<file path="config.mk">
export PLATFORM = ihp-sg13g2
export DESIGN_NAME = traffic_signal_multi
export DESIGN_NICKNAME = d
export VERILOG_FILES = /design/src/rtl/traffic_pkg.sv /design/src/rtl/traffic_signal_multi_timer.sv /design/src/rtl/traffic_signal_multi.sv
export SDC_FILE = /design/constraint.sdc
export NUM_CORES = 1
export LEC_CHECK = 0
export BUFFER_PORTS_ARGS = -buffer_cell sg13g2_buf_2
export CORE_MARGIN = 35
export CORE_UTILIZATION = 45
export DETAILED_ROUTE_END_ITERATION = 16
export HOLD_SLACK_MARGIN = 0.06
export PLACE_DENSITY_LB_ADDON = 0.05
export SLEW_MARGIN = 25
export SYNTH_ARGS = -nofsm -noshare
export SYNTH_HDL_FRONTEND = slang
export SYNTH_SLANG_ARGS = --single-unit
</file>
<file path="constraint.sdc">
create_clock -name clk -period 1.5 [get_ports clk]
set_clock_uncertainty 0.1 [all_clocks]
set_input_delay 0.075 -clock clk [delete_from_list [all_inputs] [get_ports clk]]
set_output_delay 0.075 -clock clk [all_outputs]
set_load 0.005 [all_outputs]
</file>
<file path="src/rtl/traffic_pkg.sv">
// Shared lamp encodings, phase enum and the cyclic demand search
// used by the multi-way traffic signal controller.
package traffic_pkg;

  localparam logic [2:0] RED    = 3'b100;
  localparam logic [2:0] GREEN  = 3'b010;
  localparam logic [2:0] YELLOW = 3'b001;

  localparam int MAX_WAYS = 16;

  typedef enum logic [1:0] {
    PH_ALLRED = 2'd0,
    PH_GREEN  = 2'd1,
    PH_YELLOW = 2'd2
  } phase_e;

  // First waiting way after cur, wrapping, cur itself last;
  // falls back to cur+1 when nobody waits.
  function automatic logic [3:0] next_demand_idx(
    input logic [MAX_WAYS-1:0] dem,
    input logic [3:0]          cur,
    input int                  n
  );
    logic [3:0] res;
    logic       found;
    int         idx;
    idx   = (int'(cur) + 1) % n;
    res   = idx[3:0];
    found = 1'b0;
    for (int k = 1; k <= MAX_WAYS; k++) begin
      if (k <= n && !found) begin
        idx = (int'(cur) + k) % n;
        if (dem[idx[3:0]]) begin
          res   = idx[3:0];
          found = 1'b1;
        end
      end
    end
    return res;
  endfunction

endpackage

</file>
<file path="src/rtl/traffic_signal_multi_timer.sv">
// Loadable phase down-counter advanced by the time-base strobe.
// expired flags the tick that finds the count already at zero.
module phase_timer #(
  parameter int               CNT_W = 8,
  parameter logic [CNT_W-1:0] INIT  = '0
) (
  input  logic             clk,
  input  logic             rst,
  input  logic             tick_en,
  input  logic             hold,
  input  logic             load,
  input  logic [CNT_W-1:0] load_val,
  output logic             expired
);

  logic [CNT_W-1:0] cnt;
  logic             adv;

  assign adv     = tick_en & ~hold;
  assign expired = adv & (cnt == '0);

  always_ff @(posedge clk) begin
    if (rst) begin
      cnt <= INIT;
    end else if (load) begin
      cnt <= load_val;
    end else if (adv && cnt != '0) begin
      cnt <= cnt - 1'b1;
    end
  end

endmodule

</file>
<file path="src/rtl/traffic_signal_multi.sv">
// N-way round-robin signal controller, demand-skipping.
// Optional emergency preemption under EMERGENCY_PREEMPT_EN.
module traffic_signal_multi
  import traffic_pkg::*;
#(
  parameter int N_WAYS       = 4,
  parameter int CNT_W        = 8,
  parameter int GREEN_TICKS  = 20,
  parameter int YELLOW_TICKS = 4,
  parameter int ALLRED_TICKS = 2
) (
  input  logic                      clk,
  input  logic                      rst,
  input  logic                      tick_en,
  input  logic [N_WAYS-1:0]         demand,
  input  logic                      hold,
`ifdef EMERGENCY_PREEMPT_EN
  input  logic                      preempt,
  input  logic [$clog2(N_WAYS)-1:0] preempt_way,
`endif
  output logic [3*N_WAYS-1:0]       light,
  output logic [$clog2(N_WAYS)-1:0] active_way,
  output logic [1:0]                phase
);

  localparam int WAY_W = $clog2(N_WAYS);
  localparam logic [CNT_W-1:0] G_LD = CNT_W'(GREEN_TICKS - 1);
  localparam logic [CNT_W-1:0] Y_LD = CNT_W'(YELLOW_TICKS - 1);
  localparam logic [CNT_W-1:0] A_LD = CNT_W'(ALLRED_TICKS - 1);

  logic [1:0]          phase_q, phase_d;
  logic [WAY_W-1:0]    way_q, way_d;
  logic [WAY_W-1:0]    next_idx;
  logic [3*N_WAYS-1:0] light_q, light_d;
  logic [N_WAYS-1:0]   nonred;
  logic                load;
  logic [CNT_W-1:0]    load_val;
  logic                expired;
  logic                hold_eff;
  logic                pre_on;
  logic                pre_yel;
  logic                pre_frz;
  logic [WAY_W-1:0]    pre_way;

`ifdef EMERGENCY_PREEMPT_EN
  assign pre_on  = preempt;
  assign pre_way = preempt_way;
`else
  assign pre_on  = 1'b0;
  assign pre_way = '0;
`endif

  // Preempted green on another way is cut short; on the
  // preempt way it is held for as long as preempt stays up.
  assign pre_yel = pre_on && phase_q == PH_GREEN
                && way_q != pre_way;
  assign pre_frz = pre_on && phase_q == PH_GREEN
                && way_q == pre_way;
  assign hold_eff = hold | pre_frz;

  assign next_idx = WAY_W'(next_demand_idx(
    MAX_WAYS'(demand), 4'(way_q), N_WAYS));

  phase_timer #(
    .CNT_W (CNT_W),
    .INIT  (A_LD)
  ) u_timer (
    .clk      (clk),
    .rst      (rst),
    .tick_en  (tick_en),
    .hold     (hold_eff),
    .load     (load),
    .load_val (load_val),
    .expired  (expired)
  );

  always_ff @(posedge clk) begin
    if (rst) begin
      phase_q <= PH_ALLRED;
      way_q   <= WAY_W'(N_WAYS - 1);
      light_q <= {N_WAYS{RED}};
    end else begin
      phase_q <= phase_d;
      way_q   <= way_d;
      light_q <= light_d;
    end
  end

  always_comb begin
    phase_d  = phase_q;
    way_d    = way_q;
    load     = 1'b0;
    load_val = A_LD;
    unique case (phase_q)
      PH_GREEN: begin
        if (pre_yel || expired) begin
          phase_d  = PH_YELLOW;
          load     = 1'b1;
          load_val = Y_LD;
        end
      end
      PH_YELLOW: begin
        if (expired) begin
          phase_d  = PH_ALLRED;
          load     = 1'b1;
          load_val = A_LD;
        end
      end
      PH_ALLRED: begin
        if (expired) begin
          phase_d  = PH_GREEN;
          way_d    = pre_on ? pre_way : next_idx;
          load     = 1'b1;
          load_val = G_LD;
        end
      end
      default: begin
        phase_d  = PH_ALLRED;
        load     = 1'b1;
        load_val = A_LD;
      end
    endcase
  end

  // Lamps are decoded from the next state so they register
  // on the same edge as phase and active_way.
  always_comb begin
    light_d = {N_WAYS{RED}};
    for (int i = 0; i < N_WAYS; i++) begin
      if (way_d == WAY_W'(i)) begin
        if (phase_d == PH_GREEN) begin
          light_d[3*i +: 3] = GREEN;
        end else if (phase_d == PH_YELLOW) begin
          light_d[3*i +: 3] = YELLOW;
        end
      end
    end
  end

  always_comb begin
    nonred = '0;
    for (int i = 0; i < N_WAYS; i++) begin
      nonred[i] = light_q[3*i +: 3] != RED;
    end
  end

  assert property (@(posedge clk) disable iff (rst)
    $onehot0(nonred))
    else $fatal(1, "two approaches not red");

  assert property (@(posedge clk) disable iff (rst)
    (phase_q != PH_ALLRED) |-> $onehot(nonred))
    else $fatal(1, "no lit approach outside all-red");

  assign light      = light_q;
  assign active_way = way_q;
  assign phase      = phase_q;

endmodule

</file>
<file path="ihp-sg13g2_excerpts/config.mk">
# From ihp-sg13g2/config.mk (excerpt)
# A value set with ?= is a default, which the design's own settings replace.
export DONT_USE_CELLS += \
sg13g2_lgcp_1 \
sg13g2_sighold \
sg13g2_slgcp_1 \
sg13g2_dfrbp_2
export CORE_MARGIN ?= 17.5
export PLACE_DENSITY ?= 0.65
export MIN_ROUTING_LAYER    ?= Metal2
export MAX_ROUTING_LAYER    ?= Metal5
</file>
<file path="ihp-sg13g2_excerpts/tech.lef">
# From ihp-sg13g2/lef/sg13g2_tech.lef (excerpt)
LAYER Metal2
  TYPE ROUTING ;
  DIRECTION VERTICAL ;
  PITCH 0.48 ;
  WIDTH 0.20 ;
END Metal2
LAYER Metal3
  TYPE ROUTING ;
  DIRECTION HORIZONTAL ;
  PITCH 0.42 ;
  WIDTH 0.20 ;
END Metal3
LAYER Metal4
  TYPE ROUTING ;
  DIRECTION VERTICAL ;
  PITCH 0.48 ;
  WIDTH 0.20 ;
END Metal4
LAYER Metal5
  TYPE ROUTING ;
  DIRECTION HORIZONTAL ;
  PITCH 0.42 ;
  WIDTH 0.20 ;
END Metal5
# From ihp-sg13g2/lef/sg13g2_stdcell.lef (excerpt)
SITE CoreSite
  CLASS CORE ;
  SIZE 0.48 BY 3.78 ;
END CoreSite
</file>
<file path="ihp-sg13g2_excerpts/setRC.tcl">
# From ihp-sg13g2/setRC.tcl (excerpt)
# kohm/um and pF/um, for estimates until the routed wires are extracted.
set_layer_rc -layer Metal2 -resistance 2.53519E-03 -capacitance 1.69121E-04
set_layer_rc -layer Metal3 -resistance 1.54329E-03 -capacitance 1.82832E-04
set_layer_rc -layer Metal4 -resistance 6.31424E-04 -capacitance 1.66454E-04
set_layer_rc -layer Metal5 -resistance 6.84051E-04 -capacitance 8.57431E-05
set_wire_rc -signal -resistance 2.07259E-03 -capacitance 1.73072E-04
set_wire_rc -clock -resistance 2.48603E-03 -capacitance 1.44812E-04
</file>
<file path="ihp-sg13g2_excerpts/cells.lib">
/* Parts of the Liberty data used for synthesis and timing (excerpt, values as in the source).
   Cells: for some kinds of gate, the type with the most total area after synthesis (run 1). Some
   cells of the worst setup path after synthesis (run 1) are included. Delay tables are given for
   some arcs of that path. Other cells, attributes and tables are omitted. */
/* ihp-sg13g2/lib/sg13g2_stdcell_typ_1p20V_25C.lib */
library (sg13g2_stdcell_typ_1p20V_25C) {
  delay_model : table_lookup;
  capacitive_load_unit (1,pf);
  leakage_power_unit : "1pW";
  time_unit : "1ns";
  voltage_unit : "1V";
  input_threshold_pct_fall : 50;
  input_threshold_pct_rise : 50;
  nom_temperature : 25;
  nom_voltage : 1.2;
  output_threshold_pct_fall : 50;
  output_threshold_pct_rise : 50;
  slew_lower_threshold_pct_fall : 20;
  slew_lower_threshold_pct_rise : 20;
  slew_upper_threshold_pct_fall : 80;
  slew_upper_threshold_pct_rise : 80;
  operating_conditions (sg13g2_stdcell_typ_1p20V_25C) {
    process : 1;
    temperature : 25;
    voltage : 1.2;
  }
  lu_table_template (TIMING_DELAY_7x7ds1) {
    variable_1 : input_net_transition;
    variable_2 : total_output_net_capacitance;
  }
  cell (sg13g2_dfrbpq_1) {
    area : 48.9888;
    cell_leakage_power : 510.516;
    pin (Q) {
      direction : "output";
      function : "IQ";
    }
    pin (CLK) {
      direction : "input";
      capacitance : 0.00276968;
      rise_capacitance : 0.00296935;
      fall_capacitance : 0.00253673;
    }
    pin (D) {
      direction : "input";
      capacitance : 0.00141962;
      rise_capacitance : 0.00140953;
      fall_capacitance : 0.00142972;
    }
    pin (RESET_B) {
      direction : "input";
      capacitance : 0.00508666;
      rise_capacitance : 0.00509659;
      fall_capacitance : 0.00507838;
    }
    ff (IQ,IQN) {
      clear : "RESET_B'";
      clocked_on : "CLK";
      next_state : "D";
    }
  }
  cell (sg13g2_nand4_1) {
    area : 10.8864;
    pin (Y) {
      direction : "output";
      function : "!(A*B*C*D)";
      timing () {
        related_pin : "A";
        timing_sense : negative_unate;
        timing_type : combinational;
        cell_fall (TIMING_DELAY_7x7ds1) {
          index_1 ("0.0186, 0.0966, 0.174, 0.3294, 0.6408, 1.263, 2.5074");
          index_2 ("0.001, 0.0234, 0.039, 0.0648, 0.108, 0.18, 0.3");
          values ( \
            "0.0571422, 0.23621, 0.358715, 0.560983, 0.899797, 1.46363, 2.40448", \
            "0.0832838, 0.269501, 0.392465, 0.595222, 0.934148, 1.49842, 2.43911", \
            "0.101703, 0.302745, 0.426483, 0.629321, 0.968394, 1.53301, 2.47339", \
            "0.128065, 0.362824, 0.492718, 0.69756, 1.03638, 1.60097, 2.54196", \
            "0.166688, 0.458366, 0.607765, 0.829731, 1.17673, 1.74079, 2.68016", \
            "0.222943, 0.598115, 0.783269, 1.04512, 1.43144, 2.02012, 2.9652", \
            "0.306275, 0.798252, 1.03454, 1.36326, 1.83016, 2.50546, 3.51282" \
          );
        }
      }
    }
    pin (A) {
      direction : "input";
      capacitance : 0.00287103;
      rise_capacitance : 0.00290247;
      fall_capacitance : 0.00283958;
    }
    pin (B) {
      direction : "input";
      capacitance : 0.00301034;
      rise_capacitance : 0.00310698;
      fall_capacitance : 0.00291369;
    }
    pin (C) {
      direction : "input";
      capacitance : 0.00302907;
      rise_capacitance : 0.00313842;
      fall_capacitance : 0.00291972;
    }
    pin (D) {
      direction : "input";
      capacitance : 0.00299934;
      rise_capacitance : 0.00312127;
      fall_capacitance : 0.00287742;
    }
  }
  cell (sg13g2_nor2_1) {
    area : 7.2576;
    cell_leakage_power : 82.9235;
    pin (Y) {
      direction : "output";
      function : "!(A+B)";
    }
    pin (A) {
      direction : "input";
      capacitance : 0.00304068;
      rise_capacitance : 0.00301218;
      fall_capacitance : 0.00306918;
    }
    pin (B) {
      direction : "input";
      capacitance : 0.00291906;
      rise_capacitance : 0.00299277;
      fall_capacitance : 0.00284534;
    }
  }
  cell (sg13g2_nor3_2) {
    area : 16.3296;
    pin (Y) {
      direction : "output";
      function : "!(A+B+C)";
      timing () {
        related_pin : "C";
        timing_sense : negative_unate;
        timing_type : combinational;
        cell_rise (TIMING_DELAY_7x7ds1) {
          index_1 ("0.0186, 0.0966, 0.174, 0.3294, 0.6408, 1.263, 2.5074");
          index_2 ("0.001, 0.0468, 0.078, 0.1296, 0.216, 0.36, 0.6");
          values ( \
            "0.0462979, 0.253526, 0.390759, 0.617562, 0.997037, 1.62928, 2.68308", \
            "0.0695274, 0.282839, 0.420789, 0.648393, 1.02916, 1.66096, 2.71514", \
            "0.0837911, 0.313448, 0.451341, 0.678827, 1.05892, 1.69223, 2.74592", \
            "0.103388, 0.372808, 0.514885, 0.74282, 1.1224, 1.75539, 2.80949", \
            "0.131708, 0.469908, 0.631673, 0.872589, 1.25616, 1.88833, 2.94145", \
            "0.171893, 0.606864, 0.806901, 1.08925, 1.50625, 2.1514, 3.20189", \
            "0.229713, 0.794729, 1.05377, 1.40776, 1.91268, 2.63493, 3.73142" \
          );
        }
      }
    }
    pin (A) {
      direction : "input";
      capacitance : 0.00575969;
      rise_capacitance : 0.00569391;
      fall_capacitance : 0.00582547;
    }
    pin (B) {
      direction : "input";
      capacitance : 0.0057518;
      rise_capacitance : 0.00575015;
      fall_capacitance : 0.00575344;
    }
    pin (C) {
      direction : "input";
      capacitance : 0.00557185;
      rise_capacitance : 0.00574315;
      fall_capacitance : 0.00540054;
    }
  }
  cell (sg13g2_o21ai_1) {
    area : 9.072;
    cell_leakage_power : 126.64;
    pin (Y) {
      direction : "output";
      function : "!((A1+A2)*B1)";
    }
    pin (A1) {
      direction : "input";
      capacitance : 0.00337155;
      rise_capacitance : 0.00346418;
      fall_capacitance : 0.00327892;
    }
    pin (A2) {
      direction : "input";
      capacitance : 0.0033406;
      rise_capacitance : 0.00352754;
      fall_capacitance : 0.00315366;
    }
    pin (B1) {
      direction : "input";
      capacitance : 0.00320963;
      rise_capacitance : 0.00329962;
      fall_capacitance : 0.00311964;
    }
  }
  cell (sg13g2_or4_1) {
    area : 14.5152;
    pin (X) {
      direction : "output";
      function : "(A+B+C+D)";
      timing () {
        related_pin : "A";
        timing_sense : positive_unate;
        timing_type : combinational;
        cell_fall (TIMING_DELAY_7x7ds1) {
          index_1 ("0.0186, 0.0966, 0.174, 0.3294, 0.6408, 1.263, 2.5074");
          index_2 ("0.001, 0.0234, 0.039, 0.0648, 0.108, 0.18, 0.3");
          values ( \
            "0.186325, 0.273292, 0.314355, 0.376627, 0.47518, 0.635858, 0.90263", \
            "0.21251, 0.299456, 0.341238, 0.403, 0.501472, 0.662333, 0.928837", \
            "0.231399, 0.318971, 0.360401, 0.422785, 0.520952, 0.681753, 0.948369", \
            "0.259576, 0.349301, 0.391453, 0.454151, 0.552887, 0.713769, 0.980452", \
            "0.297874, 0.392412, 0.436033, 0.500334, 0.599201, 0.760749, 1.0277", \
            "0.342544, 0.448359, 0.494647, 0.560988, 0.661532, 0.823234, 1.09098", \
            "0.390952, 0.517973, 0.570618, 0.642783, 0.748923, 0.912335, 1.18113" \
          );
        }
      }
    }
    pin (A) {
      direction : "input";
      capacitance : 0.00258785;
      rise_capacitance : 0.00260102;
      fall_capacitance : 0.00257468;
    }
    pin (B) {
      direction : "input";
      capacitance : 0.00249715;
      rise_capacitance : 0.00253225;
      fall_capacitance : 0.00246206;
    }
    pin (C) {
      direction : "input";
      capacitance : 0.00246439;
      rise_capacitance : 0.00251537;
      fall_capacitance : 0.00241342;
    }
    pin (D) {
      direction : "input";
      capacitance : 0.00238229;
      rise_capacitance : 0.00248657;
      fall_capacitance : 0.00227801;
    }
  }
}
</file>
Cells and area after synthesis (run 1), for the excerpt's cell types
cells by type
  cell type                      count  area (um2)
  dfrbpq_1                       24     1175.7
  o21ai_1                        13     117.9
  nor2_1                         12     87.1
  nand4_1                        3      32.7
  or4_1                          2      29.0
  nor3_2                         1      16.3
  types not in the excerpt (25)  74     771.0
  total                          129    2229.8

Slew, load and delay along the worst setup path after synthesis (run 1)
No wires, ideal clock.

launch
  path type = flip-flop to flip-flop
  launch clock arrival = 0.0000 ns

arc by arc
  cell type  pins      transitions   input slew (ns)  fanout  output load (pF)  arc delay (ns)
  dfrbpq_1   CLK to Q  rise to fall  0.0000           3       0.0115            0.1711
  or4_1      A to X    fall to fall  0.0447           3       0.0133            0.2427
  nor3_2     C to Y    fall to rise  0.0749           5       0.0145            0.1253
  nand4_1    A to Y    rise to fall  0.1347           1       0.0030            0.1100
  a22oi_1    A2 to Y   fall to rise  0.0893           4       0.0162            0.1799
  buf_8      A to X    rise to rise  0.1746           10      0.0289            0.1298
  and4_1     C to X    rise to rise  0.0350           1       0.0014            0.1432

at the end point
  data arrival time = 1.1020 ns
  required time = 1.2798 ns
  setup slack = 0.1778 ns

==> impl_results.md, run 1 <==
- Largest family of logic cells by synthesized area: simple AND/OR/NAND/NOR gates
- Sequential area share after synthesis: 52.7%
- Clk slew on worst S/H paths: 0.04 ns
- Final Max Slew Viols: 0
- Port Buffers: 23
- All-Layer GR Usage: 2.85%
- Residual DRC: 0
- Num ports: 24
- Lkg Pwr: 120 nW
- Area of the core: 4500 um^2
- Vias in the first global route: 1036
- Synth Register Bits: 24
- Layout area overhead: 22.5%
- Fmax: 700 MHz
- Crit share post-route: 95.2%
- Fill count: 251
- Max FO, Critical Path: 5
- Worst slack at placement: 0.0372 ns
- Total gr overflow: 0
- Antenna violations before repair: 0
- First-pass GRT wire length: 6.24 mm
- Chip width: 140 um
- Site Rows: 17
- Metal3 wire length: 1.64 mm
- Metal2 wire length: 2.35 mm
- Syn Area/Cell: 17.3 um^2
- Synth unique cells: 31
- Die Area: 19700 um^2
- Placement Cell Area: 2630 um^2
- Startpoint types: flip-flop
- Post-DP HPWL: 3.40 mm
- XOR/XNOR share of the synthesized area: 4.56%
- Worst skew pair latency: 0.19 ns
- Nets: 198
- End-of-flow core utilization: 60.7%
- Clock buffer depth: 2
- Fin crit period: 1.43 ns
- Vias: 1034
- Routed Antenna Nets: 0
- PwrDens: 436 nW/um^2
- Clock Sinks: 24
- Initial Utilization: 49.5%
- DR iter-0 viols: 42
- # Taps: 0
- Yosys Warn Count: 1
- Routed WL per cell: 21.6 um
- Max-fanout violation count: 0
- Design area: 2730 um^2
- Post-Syn Instances: 129
- Hold wc startpoint: hold
- Worst-Margin Slew: 0.229 ns
- TritonRoute pass-1 iters: 4
- Synth Cell Area: 2230 um^2
- CP Capture Type: flip-flop
- Dpl cells: 180
- Post-CTS sizing: 0
- Worst VDD drop: 4.05 mV
- Setup CP Type: reg -> reg
- Chip Height: 140 um
- Worst slew margin: 90.9%
- # Max-Cap Violations: 0
- WL final: 4.07 mm
- Worst Setup SP: u_timer.cnt[3]$_SDFFE_PP0P_
- TritonCTS clock tree: built
- Status: completed
- # diodes: 0
- Worst R2R Start: u_timer.cnt[3]$_SDFFE_PP0P_
- RD Place Congestion: 0.475
- Count of final setup violators: 0
- Critical Path RT: 1.47 ns
- H-tree levels: 2
- Largest net degree at the start of global routing: 9
- Fin. Hold Viols: 0
- Post-synthesis simple-gate area fraction: 26.9%
- Drt via density: 5.50
- Mux share of post-synthesis cell area: 1.63%
- Non-filler cells, final: 188
- Complex-gate fraction of the synthesized area: 10.5%
- Clock buffer count from CTS: 5
- Setup ws final: 0.0713 ns
- Root Driver: buf_4
- Share of layout cells above drive strength 1: 19.1%
- Hold WC Path Type: in -> reg
- Arr. time, crit path: 1.39 ns
- Total chip power: 1.19 mW
- Metal4 wire length: 77 um
[sequential cells by signal, summed over array words and instances, names as in the netlist]
| register | flops |
|---|---|
| phase | 2 |
| light | 12 |
| active_way | 2 |
| u_timer.cnt | 8 |
[logic make-up (layout without fill, tap and decap cells)]
| group | after synthesis | count (layout) |
|---|---|---|
| xor gates and xnor gates | 7 | 7 |
| buffers and inverters | 10 | 46 |
| and+or+nand+nor | 60 | 60 |
| other | 1 | 24 |
| DFF | 24 | 24 |
| muxes | 2 | 2 |
| AOI/OAI and AO/OA | 25 | 25 |
[metrics by stage]
step	hold WS, ns	setup TNS (ns)
floorplan	0.0277	0
global placement	0.156	0
detailed placement	0.154	0
CTS	0.0844	0
global route	0.0879	-0.00556
finish	0.0964	0
[critical path, stage by stage (launching register included)]
cell and delay [ns]:
dfrbpq_1 0.20, or4_1 0.26, nor3_2 0.12, and2_2 0.17, a22oi_1 0.10, buf_1 0.12, or4_2 0.23
[what timing repair did]
action / 4_1_cts / 5_1_grt
endpoints found under the setup margin: 0 / 8
hold buffers: 1 / 0
hold endpoints to repair: 5 / 0
setup buffers: 0 / 2
[final timing paths]
path                                                     to  slack (ns)  cells after the start
worst max-delay path                    light[5]$_SDFF_PP1_        0.07                      6
worst min-delay path            u_timer.cnt[0]$_SDFFE_PP1P_         0.1                      4
worst max register to register          light[5]$_SDFF_PP1_        0.07                      6
worst min register to register  u_timer.cnt[7]$_SDFFE_PP0P_        0.17                      2
[cells in the mapped netlist]
master,number,area share (%)
a22oi_1,2,0.97
nand4_1,3,1.5
or2_1,2,0.81
or4_2,2,1.5
nor2_1,12,3.9
and2_2,1,0.49
a21o_1,1,0.57
xnor2_1,6,3.9
nand2b_1,6,2.4
nand3_1,3,1.2
nand3b_1,1,0.57
buf_8,1,1.1
nor2b_1,2,0.81
nor3_2,1,0.73
xor2_1,1,0.65
or4_1,2,1.3
buf_1,2,0.65
and2_1,1,0.41
tiehi,1,0.33
nor4_2,1,0.98
inv_1,7,1.7
nor4_1,4,2.0
or3_1,1,0.57
nor3_1,5,2.0
o21ai_1,13,5.3
nand2_1,8,2.6
mux2_1,2,1.6
dfrbpq_1,24,53
a21oi_1,9,3.7
or2_2,1,0.49
and4_1,4,2.6
[per-layer routing]
layer | vias up | part of all wire [%] | global-route usage, %
Metal1 | 570 | - | -
Metal4 | 0 | 1.9 | 0.0900
Metal3 | 18 | 40 | 4.39
Metal2 | 446 | 58 | 7.20
Metal5 | - | 0 | 0
[final cells by class]
| class | count | area [um^2] | share of cell area, % |
|---|---|---|---|
| clock buffer | 5 | 72.6 | 2.66 |
| multi-input combinational | 94 | 971 | 35.5 |
| timing repair buffer | 34 | 301 | 11.0 |
| inverter | 7 | 38.1 | 1.39 |
| sequential | 24 | 1180 | 43.0 |
| tie | 24 | 174 | 6.37 |
[cells in the final DEF, fill, tap and decap left out, types with 2 or more instances in the layout]
cell	count
a21oi_1	9
a22oi_1	2
and4_1	4
buf_1	8
buf_2	25
buf_4	5
dfrbpq_1	24
inv_1	7
mux2_1	2
nand2_1	8
nand2b_1	6
nand3_1	3
nand4_1	3
nor2_1	12
nor2b_1	2
nor3_1	5
nor4_1	4
o21ai_1	13
or2_1	2
or4_1	2
or4_2	2
tiehi	24
xnor2_1	6
[where the power goes]
group	switching, mW	total [mW]	internal [mW]
combinational	0.0519	0.0873	0.0354
clock	0.123	0.245	0.123
sequential	0.00585	0.859	0.853
Power figures use the tool's default switching activity.
==> run 2: changes to the inputs <==
--- a/config.mk
+++ b/config.mk
@@ -7,7 +7,7 @@
 export LEC_CHECK = 0
 export BUFFER_PORTS_ARGS = -buffer_cell sg13g2_buf_2
 export CORE_MARGIN = 35
-export CORE_UTILIZATION = 45
+export CORE_UTILIZATION = 40
 export DETAILED_ROUTE_END_ITERATION = 16
 export HOLD_SLACK_MARGIN = 0.06
 export PLACE_DENSITY_LB_ADDON = 0.05
==> run 2 against run 1 <==
  * Cell count is the same
  * Via count grew 3.8%
  * Final area grew 0.33%
  * Sequential share of layout area shrank 0.14 points
  * Non-clock buffer count is the same
  * Die area grew 6.2%
  * Worst hold slack gained 0.0072 ns
  * Critical path depth is the same
  * Sequential cell count is the same
  * Total power grew 0.75%
  * Wire length grew 6.9%
  * Highest routed layer unchanged
==> impl_results.md, run 2 (synthesis results as in run 1) <==
- Worst-Margin Slew: 0.242 ns (+0.0132 ns)
- Clock buffer count from CTS: 5 (unchanged)
- # diodes: 0 (unchanged)
- Status: completed
- Total gr overflow: 0 (unchanged)
- CP Capture Type: flip-flop
- Clock buffer depth: 2 (unchanged)
- Nets: 198 (unchanged)
- Setup TNS: 0 ns (unchanged)
- PwrDens: 438 nW/um^2 (+0.41%)
- Clk slew on worst S/H paths: 0.05 ns (about the same)
- Worst VDD drop: 2.81 mV (-31%)
- Metal4 wire length: 200 um (+160%)
- Routed Antenna Nets: 0 (unchanged)
- Vias in the first global route: 1010 (-2.5%)
- Hold WC Path Type: in -> reg
- Port Buffers: 23 (unchanged)
- Combinational share of power: 7.4% (about the same)
- Layout area overhead: 22.9%
- Startpoint types: flip-flop
- Post-DP HPWL: 3.55 mm (+4.5%)
- Drt via density: 5.71 (+3.8%)
- DR iter-0 viols: 84 (+100%)
- Routed WL per cell: 23.1 um (+6.9%)
- Antenna violations before repair: 0 (unchanged)
- Residual DRC: 0 (unchanged)
- Worst skew pair latency: 0.19 ns (about the same)
- WL final: 4.35 mm (+6.9%)
- Num ports: 24 (unchanged)
- End-of-flow core utilization: 51.3% (-9.4 points)
- # Taps: 0 (unchanged)
- TritonRoute pass-1 iters: 4 (unchanged)
- Sequential Power Share: 71.5% (-0.6 points)
- Max-fanout violation count: 0 (unchanged)
- Sw Share: 15.8% (+0.64 points)
- First-pass GRT wire length: 6.67 mm (+7.0%)
- Clock share of power: 21.1% (+0.5 points)
- Fin. Hold Viols: 0 (unchanged)
- Max FO, Critical Path: 5 (unchanged)
- Max FFs per register: 12 (unchanged)
- Final Max Slew Viols: 0 (unchanged)
- Worst slew margin: 90.3% (-0.53 points)
- P_int: 1.01 mW (about the same)
- Site Rows: 19 (+2)
- Metal2 wire length: 2.45 mm (+4.3%)
- Fmax: 710 MHz (+1.5%)
- Area of the core: 5340 um^2 (+19%)
- Arr. time, crit path: 1.37 ns (-0.02 ns)
- Metal3 wire length: 1.70 mm (+3.3%)
- Unrepaired setup endpoints after global routing: false
- Clock Sinks: 24 (unchanged)
- All-Layer GR Usage: 2.84% (-0.0064 points)
- Top layer in use: Metal4
- Most frequent cells in the layout: 24 x dfrbpq_1, 24 x tiehi, 24 x buf_2
- Largest net degree at the start of global routing: 9 (unchanged)
- RD Place Congestion: 0.496 (+4.4%)
- Die Area: 20900 um^2 (+6.2%)
- Lkg Pwr: 173 nW (+44%)
- Vias: 1073 (+3.8%)
- Share of layout cells above drive strength 1: 19.1% (unchanged)
- H-tree levels: 2 (unchanged)
- # Max-Cap Violations: 0 (unchanged)
- Critical Path RT: 1.46 ns (about the same)
- NetSw: 0.190 mW (+5.0%)
- TritonCTS clock tree: built
- Fin crit period: 1.41 ns (-0.0211 ns)
- Root Driver: buf_4
- Chip width: 145 um (+3.0%)
- Initial Utilization: 41.7% (-7.8 points)
- Count of final setup violators: 0 (unchanged)
- Chip Height: 145 um (+3.0%)
- Crit share post-route: 93.8% (-1.4 points)
- Setup CP Type: reg -> reg
run 2: cell types whose count changed in the layout (fill, tap and decap cells not counted):
cell    before  now
buf_1        8    9
buf_2       25   24
nor4_1       4    3
nor4_2       1    2
run 2: critical path, stage by stage, from the launching register on:
cell and delay (ns):
dfrbpq_1 0.19, or4_1 0.25, nor3_2 0.13, and2_2 0.17, a22oi_1 0.10, buf_1 0.10
or4_2 0.24
run 2: cell type report:
class	count	area, um^2
Inverter	7	38.1
Clock buffer	5	72.6
Sequential cell	24	1180
Multi-Input combinational cell	94	982
Timing Repair Buffer	34	299
Fill cell	320	2600
Tie cell	24	174
run 2: final timing paths:
kind	from	endpoint	depth (start not counted)	slack (ns)
setup reg to reg	u_timer.cnt[0]$_SDFFE_PP1P_	light[5]$_SDFF_PP1_	6	0.09
hold reg to reg	u_timer.cnt[7]$_SDFFE_PP0P_	u_timer.cnt[7]$_SDFFE_PP0P_	2	0.18
hold / removal	hold	u_timer.cnt[0]$_SDFFE_PP1P_	4	0.10
setup / recovery	u_timer.cnt[0]$_SDFFE_PP1P_	light[5]$_SDFF_PP1_	6	0.09
run 2: what timing repair did:
| action | in CTS | in global routing |
|---|---|---|
| gates resized for setup | 0 | 1 |
| endpoints found under the hold margin | 4 | 0 |
| setup buffers | 2 | 0 |
| hold buffers | 1 | 0 |
| endpoints found under the setup margin | 4 | 2 |
| pin swaps | 1 | 1 |
run 2: per-stage QoR:
step | cell area, um^2 | setup WS (ns) | total power [mW] | cells | hold WS [ns]
after global routing | 2740 | 0.00757 | 1.25 | 188 | 0.106
after global placement | 2630 | 0.0828 | 0.951 | 180 | 0.164
after detailed placement | 2630 | 0.00950 | 0.953 | 180 | 0.167
after floorplan | 2400 | 0.178 | 0.925 | 152 | 0.0277
final | 2740 | 0.0924 | 1.20 | 188 | 0.104
after CTS | 2730 | 0.0608 | 1.21 | 188 | 0.0964
run 2: power by group through the flow:
stage          clock (mW)  combinational, mW  sequential, mW
2_1_floorplan           0             0.0563           0.869
4_1_cts             0.265             0.0868           0.858
3_3_place_gp            0             0.0817           0.869
5_1_grt             0.290             0.0982           0.858
6_report            0.254             0.0885           0.859
3_5_place_dp            0             0.0835           0.869
run 2: metal layers:
layer   vias to the layer above  track usage [%]
Metal3                       33             4.27
Metal5                        -                0
Metal1                      572                -
Metal2                      468             7.43
Metal4                        0                0
==> run 3: changes to the inputs <==
--- a/config.mk
+++ b/config.mk
@@ -10,6 +10,7 @@
 export CORE_UTILIZATION = 40
 export DETAILED_ROUTE_END_ITERATION = 16
 export HOLD_SLACK_MARGIN = 0.06
+export MAX_ROUTING_LAYER = Metal4
 export PLACE_DENSITY_LB_ADDON = 0.05
 export SLEW_MARGIN = 25
 export SYNTH_ARGS = -nofsm -noshare
==> run 3 against run 2 <==
  * Sequential share of layout area unchanged
  * Largest power group unchanged
  * Highest routed layer unchanged
  * Wire length about the same
  * Worst setup slack worse by 0.015 ns
  * Critical endpoint unchanged
  * Largest cell class unchanged
==> impl_results.md, run 3 (synthesis results as in run 1) <==
- Vias: 1081 (+0.75%)
- Clock Sinks: 24 (unchanged)
- Share of layout cells above drive strength 1: 19.1% (unchanged)
- Num ports: 24 (unchanged)
- Clock buffer depth: 2 (unchanged)
- CP endpoint: light[5]$_SDFF_PP1_
- Routed WL per cell: 23.1 um (about the same)
- Drt via density: 5.75 (+0.75%)
- Total chip power: 1.20 mW (about the same)
- Arr. time, crit path: 1.39 ns (+0.02 ns)
- Antenna violations before repair: 0 (unchanged)
- R2R Setup Slk: 0.08 ns (-0.02 ns)
- Startpoint types: flip-flop
- CP Capture Type: flip-flop
- Total gr overflow: 0 (unchanged)
- Lkg Pwr: 173 nW (unchanged)
- Critical Path RT: 1.46 ns (about the same)
- Die Area: 20900 um^2 (unchanged)
- Crit share post-route: 94.8% (+1.0 points)
- Initial Utilization: 41.7% (unchanged)
- Worst-Margin Slew: 0.236 ns (-0.00614 ns)
- Fin. Hold Viols: 0 (unchanged)
- Fill count: 320 (unchanged)
- Worst R2R Start: u_timer.cnt[0]$_SDFFE_PP1P_
- Max-fanout violation count: 0 (unchanged)
- Setup TNS: 0 ns (unchanged)
- TritonRoute pass-1 iters: 4 (unchanged)
- Area of the core: 5340 um^2 (unchanged)
- Slowest CP cell: or4_1
- Site Rows: 19 (unchanged)
- Fin crit period: 1.42 ns (+0.0151 ns)
- Hold WC Path Type: in -> reg
- TritonCTS clock tree: built
- # diodes: 0 (unchanged)
- # Taps: 0 (unchanged)
- Root Driver: buf_4
- Max FO, Critical Path: 5 (unchanged)
- Slowest cell delay on critical path: 0.25 ns (about the same)
- Layout area overhead: 22.9% (unchanged)
- RD Place Congestion: 0.612 (+23%)
- Worst slew margin: 90.6% (+0.24 points)
- Reg2reg end: light[5]$_SDFF_PP1_
- All-Layer GR Usage: 3.93% (+1.1 points)
- WL final: 4.34 mm (about the same)
- Worst VDD drop: 2.82 mV (about the same)
- Clock buffer count from CTS: 5 (unchanged)
- Post-DP HPWL: 3.55 mm (unchanged)
- Chip Height: 145 um (unchanged)
- CP Cell Sequence: or4_1 > nor3_2 > and2_2 > a22oi_1 > buf_1 > or4_2
- DR iter-0 viols: 67 (-20%)
- Chip width: 145 um (unchanged)
- Worst Setup SP: u_timer.cnt[0]$_SDFFE_PP1P_
- Fmax: 703 MHz (-1.1%)
- Status: completed
- Routed Antenna Nets: 0 (unchanged)
- Most frequent cells in the layout: 24 x dfrbpq_1, 24 x tiehi, 24 x buf_2
- H-tree levels: 2 (unchanged)
- Unrepaired setup endpoints after global routing: false
- Vias in the first global route: 1018 (+0.79%)
- Max FFs per register: 12 (unchanged)
- Nets: 198 (unchanged)
- Residual DRC: 0 (unchanged)
- Setup CP Type: reg -> reg
- Count of final setup violators: 0 (unchanged)
- Largest net degree at the start of global routing: 9 (unchanged)
- PwrDens: 438 nW/um^2 (about the same)
- Clk slew on worst S/H paths: 0.04 ns (about the same)
- Worst Reg-to-Reg Cells: 6 (unchanged)
- # Max-Cap Violations: 0 (unchanged)
- First-pass GRT wire length: 6.72 mm (+0.64%)
- Port Buffers: 23 (unchanged)
- Worst skew pair latency: 0.19 ns (about the same)
- Final Max Slew Viols: 0 (unchanged)
[run 3: layout make-up]
class	count	area [um^2]	share of cell area, %
Clock buffer	5	72.6	2.65
Inverter	7	38.1	1.39
Multi-Input combinational cell	94	982	35.8
Sequential cell	24	1180	42.9
Tie cell	24	174	6.35
Timing Repair Buffer	34	299	10.9
[run 3: worst min-delay path by stage]
| stage | slack, ns | endpoint | startpoint | cells after the start |
|---|---|---|---|---|
| floorplan | 0.03 | u_timer.cnt[1]$_SDFFE_PP0P_ | rst | 1 |
| global placement | 0.16 | u_timer.cnt[1]$_SDFFE_PP0P_ | rst | 2 |
| detailed placement | 0.17 | u_timer.cnt[7]$_SDFFE_PP0P_ | u_timer.cnt[7]$_SDFFE_PP0P_ | 2 |
| CTS | 0.1 | u_timer.cnt[0]$_SDFFE_PP1P_ | hold | 4 |
| global route | 0.11 | u_timer.cnt[0]$_SDFFE_PP1P_ | hold | 4 |
| finish | 0.10 | u_timer.cnt[0]$_SDFFE_PP1P_ | hold | 4 |
[run 3: metrics by stage]
step                utilization, %  cells  hold WS, ns  area, um^2  worst slack [ns]
finish                        51.3    188        0.103        2740            0.0773
global route                  51.3    188        0.107        2740           0.00904
CTS                           51.1    188       0.0964        2730            0.0608
detailed placement            49.2    180        0.167        2630           0.00950
global placement              49.2    180        0.164        2630            0.0828
floorplan                        -    152       0.0277        2400             0.178
[run 3: timing repair]
| action | in CTS | in global routing |
|---|---|---|
| pin swaps | 1 | 1 |
| setup endpoints to repair | 4 | 2 |
| gates cloned | 0 | 0 |
| setup buffers | 2 | 0 |
| hold buffers | 1 | 0 |
| gates resized for setup | 0 | 1 |
| hold endpoints to repair | 4 | 0 |
[run 3: where the power goes]
group,internal [mW],switching (mW)
Combinational,0.0355,0.0532
Sequential,0.853,0.00581
Clock,0.123,0.130
[run 3: critical path, delay by kind of cell (launching register included)]
family	cells	cell delay, ns
AOI/OAI and AO/OA	1	0.10
buffers and inverters	1	0.11
DFF	1	0.19
and+or+nand+nor	4	0.80
[run 3: layer usage]
layer	track usage [%]	wire [um]	vias up
Metal1	-	-	573
Metal2	7.41	2410	472
Metal3	4.28	1690	36
Metal4	0	244	0
Metal5	-	0	-
